## config.mk

```make
export PLATFORM = ihp-sg13g2
export DESIGN_NAME = shift_arb_8
export DESIGN_NICKNAME = d
export VERILOG_FILES = /design/src/rtl/shift_arb_8.sv
export SDC_FILE = /design/constraint.sdc
export NUM_CORES = 1
export LEC_CHECK = 0
export ABC_AREA = 1
export BUFFER_PORTS_ARGS = -buffer_cell sg13g2_buf_4
export CAP_MARGIN = 15
export CORE_AREA = 18 18 81 84
export DETAILED_ROUTE_END_ITERATION = 12
export DIE_AREA = 0 0 99 102
export PLACE_DENSITY_LB_ADDON = 0.05
export SYNTH_ARGS = -nofsm -noshare
export SYNTH_HDL_FRONTEND = slang
export SYNTH_SLANG_ARGS = --single-unit
```

## constraint.sdc

```tcl
create_clock -name clk -period 1.3 [get_ports clk]
set_input_delay 0.065 -clock clk [delete_from_list [all_inputs] [get_ports clk]]
set_output_delay 0.065 -clock clk [all_outputs]
set_load 0.02 [all_outputs]
```

## src/rtl/shift_arb_8.sv

```systemverilog
// rtl/shift_arb_8.sv - two-requester arbiter feeding an 8-bit left-shift result register
// Optional round-robin contention policy: define SHIFT_ARB_RR_EN (default build is fixed priority, requester 0 wins).

module shift_arb_8 (
   input  logic       clk,
   input  logic       rst,
   input  logic       req0_valid,
   input  logic [7:0] req0_a,
   input  logic [7:0] req0_b,
   output logic       req0_ready,
   input  logic       req1_valid,
   input  logic [7:0] req1_a,
   input  logic [7:0] req1_b,
   output logic       req1_ready,
   output logic       res_valid,
   output logic [7:0] res_s,
   output logic       res_id,
   input  logic       res_ready
);

   localparam logic [0:0] ST_IDLE = 1'b0;
   localparam logic [0:0] ST_HOLD = 1'b1;

   logic [0:0] state_q, state_d;
   logic [7:0] res_s_q, res_s_d;
   logic       res_id_q, res_id_d;

   logic       slot_free;
   logic       grant;
   logic       accept;
   logic [7:0] sel_a;
   logic [2:0] sel_sh;
   logic       unused_b_bits;

`ifdef SHIFT_ARB_RR_EN
   logic rr_q, rr_d;
`endif

   // Only the low three bits of each shift amount matter.
   assign unused_b_bits = ^{req0_b[7:3], req1_b[7:3]};

   always_comb begin
      grant = 1'b0;
      if (req1_valid && !req0_valid) begin
         grant = 1'b1;
      end else if (req0_valid && req1_valid) begin
`ifdef SHIFT_ARB_RR_EN
         grant = rr_q;
`else
         grant = 1'b0;
`endif
      end
   end

   // Readies are gated by rst so nothing is accepted while reset is held.
   assign slot_free  = (state_q == ST_IDLE) || res_ready;
   assign accept     = !rst && slot_free && (req0_valid || req1_valid);
   assign req0_ready = accept && !grant;
   assign req1_ready = accept && grant;

   assign sel_a  = grant ? req1_a      : req0_a;
   assign sel_sh = grant ? req1_b[2:0] : req0_b[2:0];

   always_comb begin
      state_d  = state_q;
      res_s_d  = res_s_q;
      res_id_d = res_id_q;
      if (accept) begin
         state_d  = ST_HOLD;
         res_s_d  = sel_a << sel_sh;
         res_id_d = grant;
      end else if ((state_q == ST_HOLD) && res_ready) begin
         state_d = ST_IDLE;
      end
   end

`ifdef SHIFT_ARB_RR_EN
   // Pointer names the requester that wins the next contention.
   always_comb begin
      rr_d = rr_q;
      if (accept) begin
         rr_d = ~grant;
      end
   end

   always_ff @(posedge clk or posedge rst) begin
      if (rst) begin
         rr_q <= 1'b0;
      end else begin
         rr_q <= rr_d;
      end
   end
`endif

   always_ff @(posedge clk or posedge rst) begin
      if (rst) begin
         state_q  <= ST_IDLE;
         res_s_q  <= 8'h00;
         res_id_q <= 1'b0;
      end else begin
         state_q  <= state_d;
         res_s_q  <= res_s_d;
         res_id_q <= res_id_d;
      end
   end

   assign res_valid = (state_q == ST_HOLD);
   assign res_s     = res_s_q;
   assign res_id    = res_id_q;

endmodule
```

## ihp-sg13g2_excerpts/config.mk

```make
# From ihp-sg13g2/config.mk (excerpt)
# The design's config.mk overrides what is set with ?=.
export DONT_USE_CELLS += \
sg13g2_lgcp_1 \
sg13g2_sighold \
sg13g2_slgcp_1 \
sg13g2_dfrbp_2
export MIN_ROUTING_LAYER    ?= Metal2
export MAX_ROUTING_LAYER    ?= Metal5
```

## ihp-sg13g2_excerpts/tech.lef

```lef
# From ihp-sg13g2/lef/sg13g2_tech.lef (excerpt)
LAYER Metal1
  TYPE ROUTING ;
  DIRECTION HORIZONTAL ;
  PITCH 0.42 ;
  WIDTH 0.16 ;
END Metal1
LAYER Metal2
  TYPE ROUTING ;
  DIRECTION VERTICAL ;
  PITCH 0.48 ;
  WIDTH 0.20 ;
END Metal2
LAYER Metal3
  TYPE ROUTING ;
  DIRECTION HORIZONTAL ;
  PITCH 0.42 ;
  WIDTH 0.20 ;
END Metal3
LAYER Metal4
  TYPE ROUTING ;
  DIRECTION VERTICAL ;
  PITCH 0.48 ;
  WIDTH 0.20 ;
END Metal4
LAYER Metal5
  TYPE ROUTING ;
  DIRECTION HORIZONTAL ;
  PITCH 0.42 ;
  WIDTH 0.20 ;
END Metal5
# From ihp-sg13g2/lef/sg13g2_stdcell.lef (excerpt)
SITE CoreSite
  CLASS CORE ;
  SIZE 0.48 BY 3.78 ;
END CoreSite
```

## ihp-sg13g2_excerpts/setRC.tcl

```tcl
# From ihp-sg13g2/setRC.tcl (excerpt)
# kohm/um and pF/um, for estimates until the routed wires are extracted.
set_layer_rc -layer Metal2 -resistance 2.53519E-03 -capacitance 1.69121E-04
set_layer_rc -layer Metal3 -resistance 1.54329E-03 -capacitance 1.82832E-04
set_layer_rc -layer Metal4 -resistance 6.31424E-04 -capacitance 1.66454E-04
set_layer_rc -layer Metal5 -resistance 6.84051E-04 -capacitance 8.57431E-05
set_wire_rc -signal -resistance 2.07259E-03 -capacitance 1.73072E-04
set_wire_rc -clock -resistance 2.48603E-03 -capacitance 1.44812E-04
```

## ihp-sg13g2_excerpts/cells.lib

```liberty
/* Excerpt of the cell library that the flow read, with its values unchanged. Cells: for some kinds
   of gate, the type with the most total area after synthesis (run 1). It also covers part of the
   worst setup path after synthesis (run 1). Delay tables are given for some arcs of that path, cut
   to the rows and columns near its slews and loads. Where several tables fit an arc's edges, the
   slowest sets its delay; tables that set no delay on this path are left out. The other tables are
   samples, cut to their first index points. Everything else is left out. */
/* ihp-sg13g2/lib/sg13g2_stdcell_typ_1p20V_25C.lib */
library (sg13g2_stdcell_typ_1p20V_25C) {
  delay_model : table_lookup;
  capacitive_load_unit (1,pf);
  leakage_power_unit : "1pW";
  time_unit : "1ns";
  voltage_unit : "1V";
  input_threshold_pct_fall : 50;
  input_threshold_pct_rise : 50;
  nom_temperature : 25;
  nom_voltage : 1.2;
  output_threshold_pct_fall : 50;
  output_threshold_pct_rise : 50;
  slew_lower_threshold_pct_fall : 20;
  slew_lower_threshold_pct_rise : 20;
  slew_upper_threshold_pct_fall : 80;
  slew_upper_threshold_pct_rise : 80;
  operating_conditions (sg13g2_stdcell_typ_1p20V_25C) {
    process : 1;
    temperature : 25;
    voltage : 1.2;
  }
  lu_table_template (TIMING_DELAY_7x7ds1) {
    variable_1 : input_net_transition;
    variable_2 : total_output_net_capacitance;
  }
  power_lut_template (passive_POWER_7x1ds1) {
    variable_1 : input_transition_time;
  }
  cell (sg13g2_a21o_1) {
    area : 12.7008;
    pin (X) {
      direction : "output";
      function : "((A1*A2)+B1)";
      timing () {
        related_pin : "B1";
        timing_sense : positive_unate;
        timing_type : combinational;
        when : "(A1 * !A2)";
        cell_fall (TIMING_DELAY_7x7ds1) {
          index_1 ("0.0186, 0.0966, 0.174");
          index_2 ("0.001, 0.0234, 0.039");
          values ( \
            "0.0901402, 0.154753, 0.190701", \
            "0.12255, 0.187535, 0.223801", \
            "0.146158, 0.212662, 0.249121" \
          );
        }
      }
    }
    pin (A1) {
      direction : "input";
      capacitance : 0.00271758;
      rise_capacitance : 0.00270998;
      fall_capacitance : 0.00272519;
    }
    pin (A2) {
      direction : "input";
      capacitance : 0.00280734;
      rise_capacitance : 0.00285139;
      fall_capacitance : 0.00276328;
    }
    pin (B1) {
      direction : "input";
      capacitance : 0.00263163;
      rise_capacitance : 0.00269596;
      fall_capacitance : 0.00256731;
    }
  }
  cell (sg13g2_buf_1) {
    area : 7.2576;
    pin (X) {
      direction : "output";
      function : "A";
      timing () {
        related_pin : "A";
        timing_sense : positive_unate;
        timing_type : combinational;
        cell_rise (TIMING_DELAY_7x7ds1) {
          index_1 ("0.0966, 0.174");
          index_2 ("0.0234, 0.039, 0.0648");
          values ( \
            "0.149228, 0.192875, 0.26469", \
            "0.170779, 0.214343, 0.286279" \
          );
        }
      }
    }
    pin (A) {
      direction : "input";
      capacitance : 0.00226339;
      rise_capacitance : 0.00229273;
      fall_capacitance : 0.00223405;
    }
  }
  cell (sg13g2_dfrbpq_1) {
    area : 48.9888;
    cell_leakage_power : 510.516;
    pin (Q) {
      direction : "output";
      function : "IQ";
    }
    pin (CLK) {
      direction : "input";
      capacitance : 0.00276968;
      rise_capacitance : 0.00296935;
      fall_capacitance : 0.00253673;
      internal_power () {
        rise_power (passive_POWER_7x1ds1) {
          index_1 ("0.0186, 0.0966");
          values ( \
            "0.0110468, 0.0106605" \
          );
        }
      }
    }
    pin (D) {
      direction : "input";
      capacitance : 0.00141962;
      rise_capacitance : 0.00140953;
      fall_capacitance : 0.00142972;
    }
    pin (RESET_B) {
      direction : "input";
      capacitance : 0.00508666;
      rise_capacitance : 0.00509659;
      fall_capacitance : 0.00507838;
    }
    ff (IQ,IQN) {
      clear : "RESET_B'";
      clocked_on : "CLK";
      next_state : "D";
    }
  }
  cell (sg13g2_inv_1) {
    area : 5.4432;
    cell_leakage_power : 63.0032;
    pin (Y) {
      direction : "output";
      function : "!(A)";
      timing () {
        related_pin : "A";
        timing_sense : negative_unate;
        timing_type : combinational;
        cell_fall (TIMING_DELAY_7x7ds1) {
          index_1 ("0.0966, 0.174");
          index_2 ("0.001, 0.0234");
          values ( \
            "0.0396842, 0.11785", \
            "0.0504068, 0.151895" \
          );
        }
      }
    }
    pin (A) {
      direction : "input";
      capacitance : 0.00286745;
      rise_capacitance : 0.0029192;
      fall_capacitance : 0.00281571;
    }
  }
  cell (sg13g2_nand2_1) {
    area : 7.2576;
    cell_leakage_power : 81.2456;
    pin (Y) {
      direction : "output";
      function : "!(A*B)";
    }
    pin (A) {
      direction : "input";
      capacitance : 0.00288593;
      rise_capacitance : 0.00292764;
      fall_capacitance : 0.00284422;
    }
    pin (B) {
      direction : "input";
      capacitance : 0.00297812;
      rise_capacitance : 0.00309603;
      fall_capacitance : 0.0028602;
    }
  }
  cell (sg13g2_nor2_1) {
    area : 7.2576;
    cell_leakage_power : 82.9235;
    pin (Y) {
      direction : "output";
      function : "!(A+B)";
      timing () {
        related_pin : "B";
        timing_sense : negative_unate;
        timing_type : combinational;
        cell_fall (TIMING_DELAY_7x7ds1) {
          index_1 ("0.0966, 0.174");
          index_2 ("0.001, 0.0234, 0.039");
          values ( \
            "0.0431965, 0.119781, 0.157191", \
            "0.0545436, 0.154157, 0.198188" \
          );
        }
      }
    }
    pin (A) {
      direction : "input";
      capacitance : 0.00304068;
      rise_capacitance : 0.00301218;
      fall_capacitance : 0.00306918;
    }
    pin (B) {
      direction : "input";
      capacitance : 0.00291906;
      rise_capacitance : 0.00299277;
      fall_capacitance : 0.00284534;
    }
  }
  cell (sg13g2_o21ai_1) {
    area : 9.072;
    cell_leakage_power : 126.64;
    pin (Y) {
      direction : "output";
      function : "!((A1+A2)*B1)";
      timing () {
        related_pin : "A1";
        timing_sense : negative_unate;
        timing_type : combinational;
        cell_rise (TIMING_DELAY_7x7ds1) {
          index_1 ("0.0186, 0.0966");
          index_2 ("0.001, 0.0234");
          values ( \
            "0.0668415, 0.223627", \
            "0.0953483, 0.256032" \
          );
        }
      }
    }
    pin (A1) {
      direction : "input";
      capacitance : 0.00337155;
      rise_capacitance : 0.00346418;
      fall_capacitance : 0.00327892;
    }
    pin (A2) {
      direction : "input";
      capacitance : 0.0033406;
      rise_capacitance : 0.00352754;
      fall_capacitance : 0.00315366;
    }
    pin (B1) {
      direction : "input";
      capacitance : 0.00320963;
      rise_capacitance : 0.00329962;
      fall_capacitance : 0.00311964;
    }
  }
}
```

== Use of the excerpt's cells after synthesis (run 1) ==
{| class="wikitable"
|+ Cells by type
! cell type !! count !! area of all instances (um^2)
|-
| dfrbpq_1 || 10 || 489.9
|-
| nand2_1 || 54 || 391.9
|-
| o21ai_1 || 8 || 72.6
|-
| inv_1 || 11 || 59.9
|-
| nor2_1 || 5 || 36.3
|-
| a21o_1 || 1 || 12.7
|-
| buf_1 || 1 || 7.3
|-
| types not in the excerpt (9) || 33 || 321.1
|-
| all cells || 123 || 1,391.6
|}

== Cell delays on the worst setup path before layout (run 1) ==
Ideal clock, no wire load.

* Kind: reg2reg
* Launch clock arrival: 0.0000 ns

{| class="wikitable"
|+ Arc by arc
! cell type !! pins !! edges !! input transition (ns) !! fanout !! load capacitance (pF) !! arc delay (ns)
|-
| dfrbpq_1 || CLK->Q || rise->rise || 0.0000 || 2 || 0.0229 || 0.2111
|-
| inv_1 || A->Y || rise->fall || 0.1013 || 2 || 0.0066 || 0.0601
|-
| o21ai_1 || A1->Y || fall->rise || 0.0417 || 3 || 0.0083 || 0.1266
|-
| buf_1 || A->X || rise->rise || 0.1184 || 10 || 0.0301 || 0.1740
|-
| nor2_1 || B->Y || rise->fall || 0.1311 || 2 || 0.0226 || 0.1319
|-
| a21o_1 || B1->X || fall->fall || 0.0961 || 1 || 0.0014 || 0.1236
|}

* Arrival: 0.8272 ns
* Data required time: 1.1808 ns
* Setup slack: 0.3536 ns

==> impl_metrics.csv, run 1 <==
group,metric,value,unit
logic_synthesis,yosysWarnings,1,
floorplanning,fp.dieH,102,um
logic_synthesis,avgSynthCellArea,11.31,um^2
power,powerDensity,432.5,nW/um^2
critical_path,worst_ep_arrival_time,1.06,ns
timing,rsz0062_at_grt,"false",
logic_synthesis,netlist_instances,123,
logic_synthesis,synth_top_area_share,35.20,%
worst_hold_path,hold_class,"in -> reg",
logic_synthesis,synth_ff_type,"dfrbpq_1",
logic_synthesis,synth.area.top_cells,"dfrbpq_1 35%, nand2_1 28%, nand3_1 14%",
global_route,grt_overflow_total,0,
placement,placed_cells,165,
cells_and_area,fillers,255,
route,via_per_inst,5.095,
timing,skew,0.005614,ns
critical_path,crit_path_max_fanout,8,
cts,clkTransAtPathRegs,0.05,ns
route,wl_per_cell,19.22,um
timing,max_freq,0.9754,GHz
power,peakVddDrop,2041,uV
critical_path,critical_path_class,"reg -> reg",
logic_synthesis,synth_top_area_cell,"dfrbpq_1",
floorplanning,design.core.area,4010,um^2
route,vias,856,
critical_path,required,1.34,ns
global_route,grt_max_degree,9,
critical_path,endpoint_kind,"register",
logic_synthesis,yosysMostFrequentCell,"nand2_1",
timing,finalCriticalPeriod,1.025,ns
cts,cts_tree,"built",
logic_synthesis,yosysSeqAreaShare,35.20,%
route,drtIter0Drc,23,
timing,finalCritPeriodShare,78.87,%
cells_and_area,drive_gt1_share,26.19,%
logic_synthesis,synth_comb_area_leader,"simple AND/OR/NAND/NOR gates",
logic_synthesis,synth_top_cells_by_count,"54 x nand2_1, 22 x nand3_1, 11 x inv_1",
logic_synthesis,synth_fp_nets,160,
cells_and_area,finalNonFillerCells,168,
status,status,"complete, no violations",
cts,cts_buffers,3,
logic_synthesis,ys_seq_elements,10,
cts,clockRootBuffer,"buf_2",
placement,numPortBuffers,38,
route,dr.pass1.iters,4,
floorplanning,start_util,34.71,%
floorplanning,rows,17,
logic_synthesis,synth.cell_area,1392,um^2
timing,report.final.hold_viol_count,0,
cts,ctsResizeCount,0,
cts,cts_sinks,10,
cts,cts_buffer_depth,2,
timing,finalSetupViolCount,0,
floorplanning,die_x,99,um
logic_synthesis,synth-simple-area-share,49.28,%
cts,htree_levels,1,
power,p_leak,138.4,nW
global_route,track_usage,4.746,%
cts,hold_buffers,0,
placement,post-dp-hpwl,2769,um
cells_and_area,fin_nets,207,
global_route,grt_pass1_wl,5356,um
cells_and_area,area_growth,42.50,%
cts,clock_latency,0.16,ns
cells_and_area,antenna-diode-count,0,
route,drc,0,
floorplanning,dieArea,10100,um^2
timing,max_slew.worst_pin.slew,0.3058,ns
timing,fin_setup_tns,0,ns
logic_synthesis,synth-xor-area-share,0,%
route,drt.antenna.violating_nets,0,
logic_synthesis,synth.area.mux_share,0,%
timing,slew_viol_final,0,
placement,routabilityCongestion,0.4744,
job,cap_violations,0,
cts,cts_setup_buffers,0,
global_route,antenna_found_initial,0,
route,routed_wl,3229,um
timing,fanout_violations,0,
logic_synthesis,synth_compound_area_share,8.211,%
floorplanning,nWellTaps,0,
logic_synthesis,ys_types,16,
critical_path,start_kind,"register",
floorplanning,ios,49,
cells_and_area,final_util,49.46,%
timing,slew-limit-headroom,87.80,%
global_route,first_global_vias,918,
area by class of cell:
class                           count  area [um^2]  share of cell area (%)
Clock buffer                        3        27.22                   1.372
Inverter                           12        70.76                   3.568
Multi-Input combinational cell     99        800.2                   40.35
Sequential cell                    10        489.9                   24.70
Timing Repair Buffer               44        595.1                   30.01
logic make-up after synthesis:
group	Yosys count
buf+inv	14
compound gates	12
flops	10
simple gates	87
worst max-delay path, stage by stage (launching register included):
cell and delay (ns):
dfrbpq_1 0.19, inv_1 0.05, o21ai_1 0.16, nor2_1 0.30
nand3_1 0.15, o21ai_1 0.06
worst paths after layout:
kind | depth (start not counted) | from | end | slack [ns]
max | 5 | res_valid | res_s[2] | 0.27
min | 2 | res_ready | res_valid | 0.06
max reg2reg | 5 | res_valid | res_s[2] | 0.27
min reg2reg | 2 | res_s[1] | res_s[1] | 0.30
max in group asynchronous | 3 | rst | res_s[5] | 0.86
min in group asynchronous | 2 | rst | res_valid | 0.15
through the flow:
| stage | setup WS (ns) | total power, mW | cell area, um^2 | hold WS (ns) |
|---|---|---|---|---|
| 6_report | 0.2747 | 0.8577 | 1983 | 0.05592 |
| 3_3_place_gp | 0.1667 | 0.7605 | 1956 | 0.2159 |
| 5_1_grt | 0.1158 | 0.9073 | 1983 | 0.04572 |
| 3_5_place_dp | 0.1466 | 0.7645 | 1956 | 0.2232 |
| 4_1_cts | 0.2676 | 0.8662 | 1983 | 0.05818 |
| 2_1_floorplan | 0.3536 | 0.6302 | 1392 | 0.1388 |
per-layer routing:
layer | track usage (%) | vias up | wire, um
Metal5 | 0 | - | 0
Metal4 | 0 | 0 | 10
Metal3 | 7.061 | 6 | 1358
Metal2 | 12.46 | 359 | 1860
Metal1 | - | 491 | -
placed cells by master, fill, tap and decap left out:
master	n
buf_2	3
nor2b_1	3
buf_4	38
nand2_2	1
inv_4	1
dfrbpq_1	10
nand3_1	22
a22oi_1	1
inv_1	11
nand2b_1	1
buf_1	6
nor2_2	1
o21ai_1	8
a21oi_1	2
nor2_1	5
nand2_1	54
a21o_1	1
report_power, final:
group | switching (mW) | total [mW] | internal [mW]
Clock | 0.0575 | 0.103 | 0.0457
Sequential | 0.0167 | 0.495 | 0.479
Combinational | 0.128 | 0.259 | 0.131
Total | 0.202 | 0.858 | 0.655
sequential cells by signal, summed over array words and instances, names as in the netlist:
register   cells
res_s          8
res_id         1
res_valid      1
Note: power is estimated with default switching activity, not from simulation.
==> run 2: changes to the inputs <==
==> constraint.sdc (replaced) <==
create_clock -name clk -period 0.9 [get_ports clk]
set_input_delay 0.045 -clock clk [delete_from_list [all_inputs] [get_ports clk]]
set_output_delay 0.045 -clock clk [all_outputs]
set_load 0.02 [all_outputs]
==> run 2 against run 1 <==
- core utilization rose by 5.8 points
- die area is the same
- sequential share of layout area shrank 2.5 points
- final cell count rose by 11%
- total power grew 51%
- register-to-register slack got worse by 0.22 ns
- wire length up 2.8%
- first-iteration DRC count grew 52%
- worst hold slack got worse by 0.016 ns
- largest cell class unchanged
- sequential power rose by 45%
- clock skew is 0.0045 ns lower
- critical path depth up 1
==> impl_metrics.csv, run 2 (synthesized netlist as in run 1, its figures left out) <==
group,metric,value,unit
timing,report.final.hold_viol_count,0,
cells_and_area,area_growth,59.32,%
floorplanning,design.core.area,4010,um^2
route,via_per_inst,4.898,
cells_and_area,fin_nets,226,
critical_path,start_kind,"register",
timing,finalSetupViolCount,0,
placement,placed_area,2081,um^2
power,powerDensity,583.7,nW/um^2
power,total_power,1.294,mW
cts,clock_latency,0.16,ns
job,cap_violations,0,
cts,cts_sinks,10,
global_route,grt_pass1_wl,5709,um
cts,cts_buffers,3,
timing,finalCritPeriodShare,96.79,%
timing,fin_setup_tns,0,ns
timing,skew,0.001104,ns
floorplanning,ios,49,
cells_and_area,fillers,250,
timing,slew_viol_final,0,
cells_and_area,final_area,2217,um^2
cells_and_area,largest_register_ffs,8,
cells_and_area,drive_gt1_share,32.62,%
route,wl_metal4,13,um
global_route,first_global_vias,1019,
critical_path,required,0.85,ns
route,drt.antenna.violating_nets,0,
cts,clkTransAtPathRegs,0.05,ns
critical_path,critical_path_class,"reg -> out",
global_route,grt_max_degree,9,
cells_and_area,final_cell_mix,"53 x nand2_1, 40 x buf_4, 22 x nand3_1",
worst_hold_path,hold_class,"in -> reg",
cts,cts_buffer_depth,2,
route,drtIter0Drc,35,
timing,rsz0062_at_grt,"true",
cells_and_area,antenna-diode-count,0,
route,drc,0,
global_route,grt_use_metal4,0,%
cts,cts_tree,"built",
route,dr.pass1.iters,4,
critical_path,worst_ep_arrival_time,0.83,ns
route,routed_wl,3320,um
global_route,globalRoutemetal3Util,7.804,%
route,drt-metal2-wl,1913,um
status,status,"complete, no violations",
placement,numPortBuffers,38,
cells_and_area,final_util,55.29,%
power,p_leak,126.8,nW
route,wl_metal3,1392,um
floorplanning,fp.dieH,102,um
cts,hold_buffers,0,
timing,finalCriticalPeriod,0.8711,ns
timing,slew-limit-headroom,91.25,%
global_route,track_usage,4.954,%
timing,fanout_violations,0,
global_route,grt_busiest_layer,"Metal2",
critical_path,crit_path_max_fanout,4,
global_route,grt_overflow_total,0,
timing,max_slew.worst_pin.slew,0.2193,ns
floorplanning,die_x,99,um
route,vias,916,
floorplanning,dieArea,10100,um^2
floorplanning,start_util,34.71,%
placement,post-dp-hpwl,2897,um
cells_and_area,final_common_cell,"nand2_1",
global_route,antenna_found_initial,0,
critical_path,endpoint_kind,"output pin",
floorplanning,rows,17,
cts,clockRootBuffer,"buf_2",
cts,htree_levels,1,
global_route,grtUsagemetal2,12.46,%
power,peakVddDrop,1963,uV
timing,max_freq,1.148,GHz
placement,routabilityCongestion,0.4753,
route,wl_per_cell,17.75,um
floorplanning,nWellTaps,0,
[run 2: cell count changes in the layout (fill, tap and decap cells not counted), sizes merged]
cell  change
buf      +19
[run 2: worst paths after layout]
kind	cells after the start	endpoint	from	slack (ns)
setup / recovery	6	req1_ready	res_valid	0.03
hold / removal	2	res_valid	res_ready	0.04
setup reg to reg	7	res_s[6]	res_valid	0.05
hold reg to reg	2	res_s[1]	res_s[1]	0.30
max in group asynchronous	3	res_s[6]	rst	0.49
min in group asynchronous	2	res_valid	rst	0.13
[run 2: final cells by class]
class	instances	area [um^2]	area share, %
sequential	10	491.7	22.18
multi-input combinational	99	821.9	37.07
clock buffer	3	27.22	1.227
timing repair buffer	63	803.8	36.25
inverter	12	72.58	3.273
[run 2: layer usage]
metal   share of wire [%]  up-vias
Metal2                 58      382
Metal4               0.39        0
Metal5                  0        -
Metal1                  -      528
Metal3                 42        6
[run 2: timing repair]
action / 4_1_cts / 5_1_grt
pin swaps: 1 / 5
setup buffers: 0 / 4
gates cloned: 0 / 0
resized for setup: 1 / 15
endpoints found under the setup margin: 1 / 10
[run 2: per-stage QoR]
stage	worst slack (ns)	std cells	hold slack, ns
3_5_place_dp	-0.06411	180	0.2031
3_3_place_gp	-0.04795	180	0.1971
4_1_cts	0.01126	183	0.03335
2_1_floorplan	0.01134	123	0.1188
5_1_grt	-0.03308	187	0.03127
6_report	0.02888	187	0.03999
[run 2: power by group]
group	internal (mW)	switching, mW
registers	0.693	0.0245
logic	0.227	0.200
clock network	0.0661	0.0836
[run 2: critical path, cell delays in order (launching register included)]
cell and delay, ns:
dfrbpq_2 0.20, inv_2 0.03, o21ai_1 0.11, buf_2 0.13, buf_8 0.09, nor2_2 0.04, buf_8 0.08
==> run 3: changes to the inputs <==
--- a/config.mk
+++ b/config.mk
@@ -5,7 +5,6 @@
 export SDC_FILE = /design/constraint.sdc
 export NUM_CORES = 1
 export LEC_CHECK = 0
-export ABC_AREA = 1
 export BUFFER_PORTS_ARGS = -buffer_cell sg13g2_buf_4
 export CAP_MARGIN = 15
 export CORE_AREA = 18 18 81 84
==> run 3 against run 2 <==
- flip-flop and latch count unchanged
- sequential power down 1%
- combinational power up 3%
- critical path type unchanged
- clock power up 3%
- via count down 11%
- the run now ends with negative setup slack unresolved
- core utilization up 1.0 points
==> impl_metrics.csv, run 3 <==
group,metric,value,unit
route,drt.antenna.violating_nets,0,
global_route,grt_overflow_total,0,
timing,skew,0.005236,ns
status,status,"finished with violations",
route,drc,0,
logic_synthesis,synth.area.top_cells,"dfrbpq_1 32%, mux2_1 20%, nand3b_1 5.0%",
route,wl_metal3,1491,um
cts,cts_sinks,10,
timing,slew-limit-headroom,90.92,%
power,peakVddDrop,2539,uV
critical_path,worst_ep_arrival_time,0.87,ns
route,dr.max_layer_used,"Metal4",
logic_synthesis,synth_top_cells_by_count,"17 x mux2_1, 10 x dfrbpq_1, 6 x nand3b_1, 6 x nor2_1, 6 x o21ai_1",
global_route,grt_pass1_wl,5263,um
floorplanning,dieArea,10100,um^2
logic_synthesis,synth.cell_area,1539,um^2
timing,fin_setup_tns,-0.04038,ns
timing,slew_viol_final,0,
floorplanning,ios,49,
timing,rsz0062_at_grt,"true",
logic_synthesis,yosysMostFrequentCell,"mux2_1",
timing,report.final.hold_viol_count,0,
critical_path,required,0.85,ns
cells_and_area,drive_gt1_share,38.36,%
floorplanning,start_util,38.37,%
timing,max_freq,1.092,GHz
route,wl_per_cell,23.30,um
route,via_per_inst,5.562,
cells_and_area,area_growth,46.82,%
cts,cts_tree,"built",
logic_synthesis,ys_types,26,
global_route,track_usage,4.704,%
timing,fin_ws,-0.01594,ns
critical_path,endpoint_kind,"output pin",
logic_synthesis,yosysSeqAreaShare,31.84,%
cells_and_area,final_common_cell,"buf_4",
placement,numPortBuffers,38,
logic_synthesis,avgSynthCellArea,16.03,um^2
global_route,antenna_found_initial,0,
logic_synthesis,ys_seq_elements,10,
logic_synthesis,synth_top_area_share,31.84,%
cts,cts_buffer_depth,2,
critical_path,path_common_cell,"buf_8",
logic_synthesis,synth_fp_nets,133,
cells_and_area,fillers,233,
timing,fanout_violations,0,
cts,clockRootBuffer,"buf_2",
cts,cts_buffers,3,
route,wl_metal4,6,um
worst_hold_path,hold_class,"in -> reg",
critical_path,critPathSlowestCell,"dfrbpq_2",
route,routed_wl,3402,um
timing,max_slew.worst_pin.slew,0.2278,ns
cts,htree_levels,1,
cells_and_area,seq_area,491.7,um^2
placement,placed_area,2088,um^2
cts,clkTransAtPathRegs,0.06,ns
route,drt-metal2-wl,1904,um
timing,finalCritPeriodShare,101.8,%
route,dr.pass1.iters,4,
critical_path,crit_path_max_fanout,3,
logic_synthesis,synth_top_area_cell,"dfrbpq_1",
global_route,grt_max_degree,9,
critical_path,critical_path_class,"reg -> out",
logic_synthesis,synth_ff_type,"dfrbpq_1",
job,cap_violations,0,
logic_synthesis,yosysWarnings,1,
logic_synthesis,netlist_instances,96,
placement,place_ws,-0.001380,ns
timing,finalCriticalPeriod,0.9159,ns
status,failed_checks,"negative setup slack",
floorplanning,fp.dieH,102,um
critical_path,worst_path_largest_cell_delay,0.20,ns
route,vias,812,
floorplanning,die_x,99,um
cts,hold_buffers,0,
critical_path,path_cells,"nand2b_1 -> nand3_1 -> buf_8 -> buf_8 -> nor2_2 -> buf_8",
floorplanning,nWellTaps,0,
placement,post-dp-hpwl,2792,um
cells_and_area,multi_input_area,956.2,um^2
cells_and_area,final_cell_mix,"37 x buf_4, 17 x mux2_1, 11 x buf_1",
route,drtIter0Drc,24,
floorplanning,rows,17,
floorplanning,design.core.area,4010,um^2
cells_and_area,fin_nets,185,
placement,routabilityCongestion,0.5324,
cells_and_area,antenna-diode-count,0,
critical_path,start_kind,"register",
global_route,first_global_vias,933,
cells_and_area,largest_register_ffs,8,
cells_and_area,final_area,2259,um^2
power,powerDensity,575.6,nW/um^2
cts,clock_latency,0.16,ns
power,p_leak,127.4,nW
timing,finalSetupViolCount,5,
timing,holdWs,0.03834,ns
## run 3: cell types whose count changed after synthesis, moves of 2 or more
cell      previous run  this run
buf_4                0         3
mux2_1               0        17
nand2_1             54         5
nand3b_1             0         6
nand4_1              0         2
mux2_2               0         3
nor2b_1              3         0
o21ai_1              8         6
nand3_1             22         5
a21o_1               1         3
nand2b_1             1         5
inv_1               11         5
a22oi_1              1         5
nor4_1               0         2
## run 3: timing repair
action,CTS,global route
cloned,0,0
resized for setup,5,7
setup buffers,4,2
pin swaps,5,8
endpoints found under the setup margin,2,11
## run 3: per-stage QoR
stage	util (%)	total power [mW]	cells
after floorplan	-	0.9305	96
after CTS	54.34	1.285	144
after global placement	52.08	1.118	137
after global routing	56.33	1.368	146
after detailed placement	52.08	1.121	137
final	56.33	1.300	146
## run 3: area by class of cell
cell class / count / area share [%]
Multi-Input combinational cell: 75 / 42.33
Inverter: 5 / 1.205
Timing Repair Buffer: 53 / 33.49
Clock buffer: 3 / 1.205
Sequential cell: 10 / 21.77
## run 3: layer usage
layer / track usage (%) / vias up
Metal1: - / 456
Metal2: 11.33 / 354
Metal3: 7.804 / 2
Metal4: 0 / 0
Metal5: 0 / -
## run 3: worst paths after layout
path	slack, ns	startpoint	endpoint	cells past startpoint
max	-0.02	res_valid	req1_ready	6
min reg2reg	0.30	res_s[2]	res_s[2]	2
max in group asynchronous	0.41	rst	res_s[7]	4
min	0.04	rst	res_valid	2
min in group asynchronous	0.19	rst	res_valid	3
max reg2reg	-0.01	res_valid	res_s[1]	6
## run 3: kinds of logic (layout without fill, tap and decap cells)
| kind of cell | Yosys count | count (layout) | share of synthesized area, % |
|---|---|---|---|
| simple gates | 37 | 37 | 23.23 |
| compound gates | 17 | 17 | 11.31 |
| mux | 21 | 21 | 26.42 |
| buf+inv | 11 | 61 | 7.194 |
| flops | 10 | 10 | 31.84 |
## run 3: power breakdown
group / internal [mW] / total, mW / switching [mW]
Sequential: 0.684 / 0.708 / 0.0242
Combinational: 0.259 / 0.438 / 0.178
Clock: 0.0663 / 0.155 / 0.0882
Total: 1.01 / 1.30 / 0.291
## run 3: critical path: cells and delay by family (launching register included)
family                 cells  cell delay (ns)
buffers and inverters      3             0.27
DFF                        1             0.20
and+or+nand+nor            3             0.23
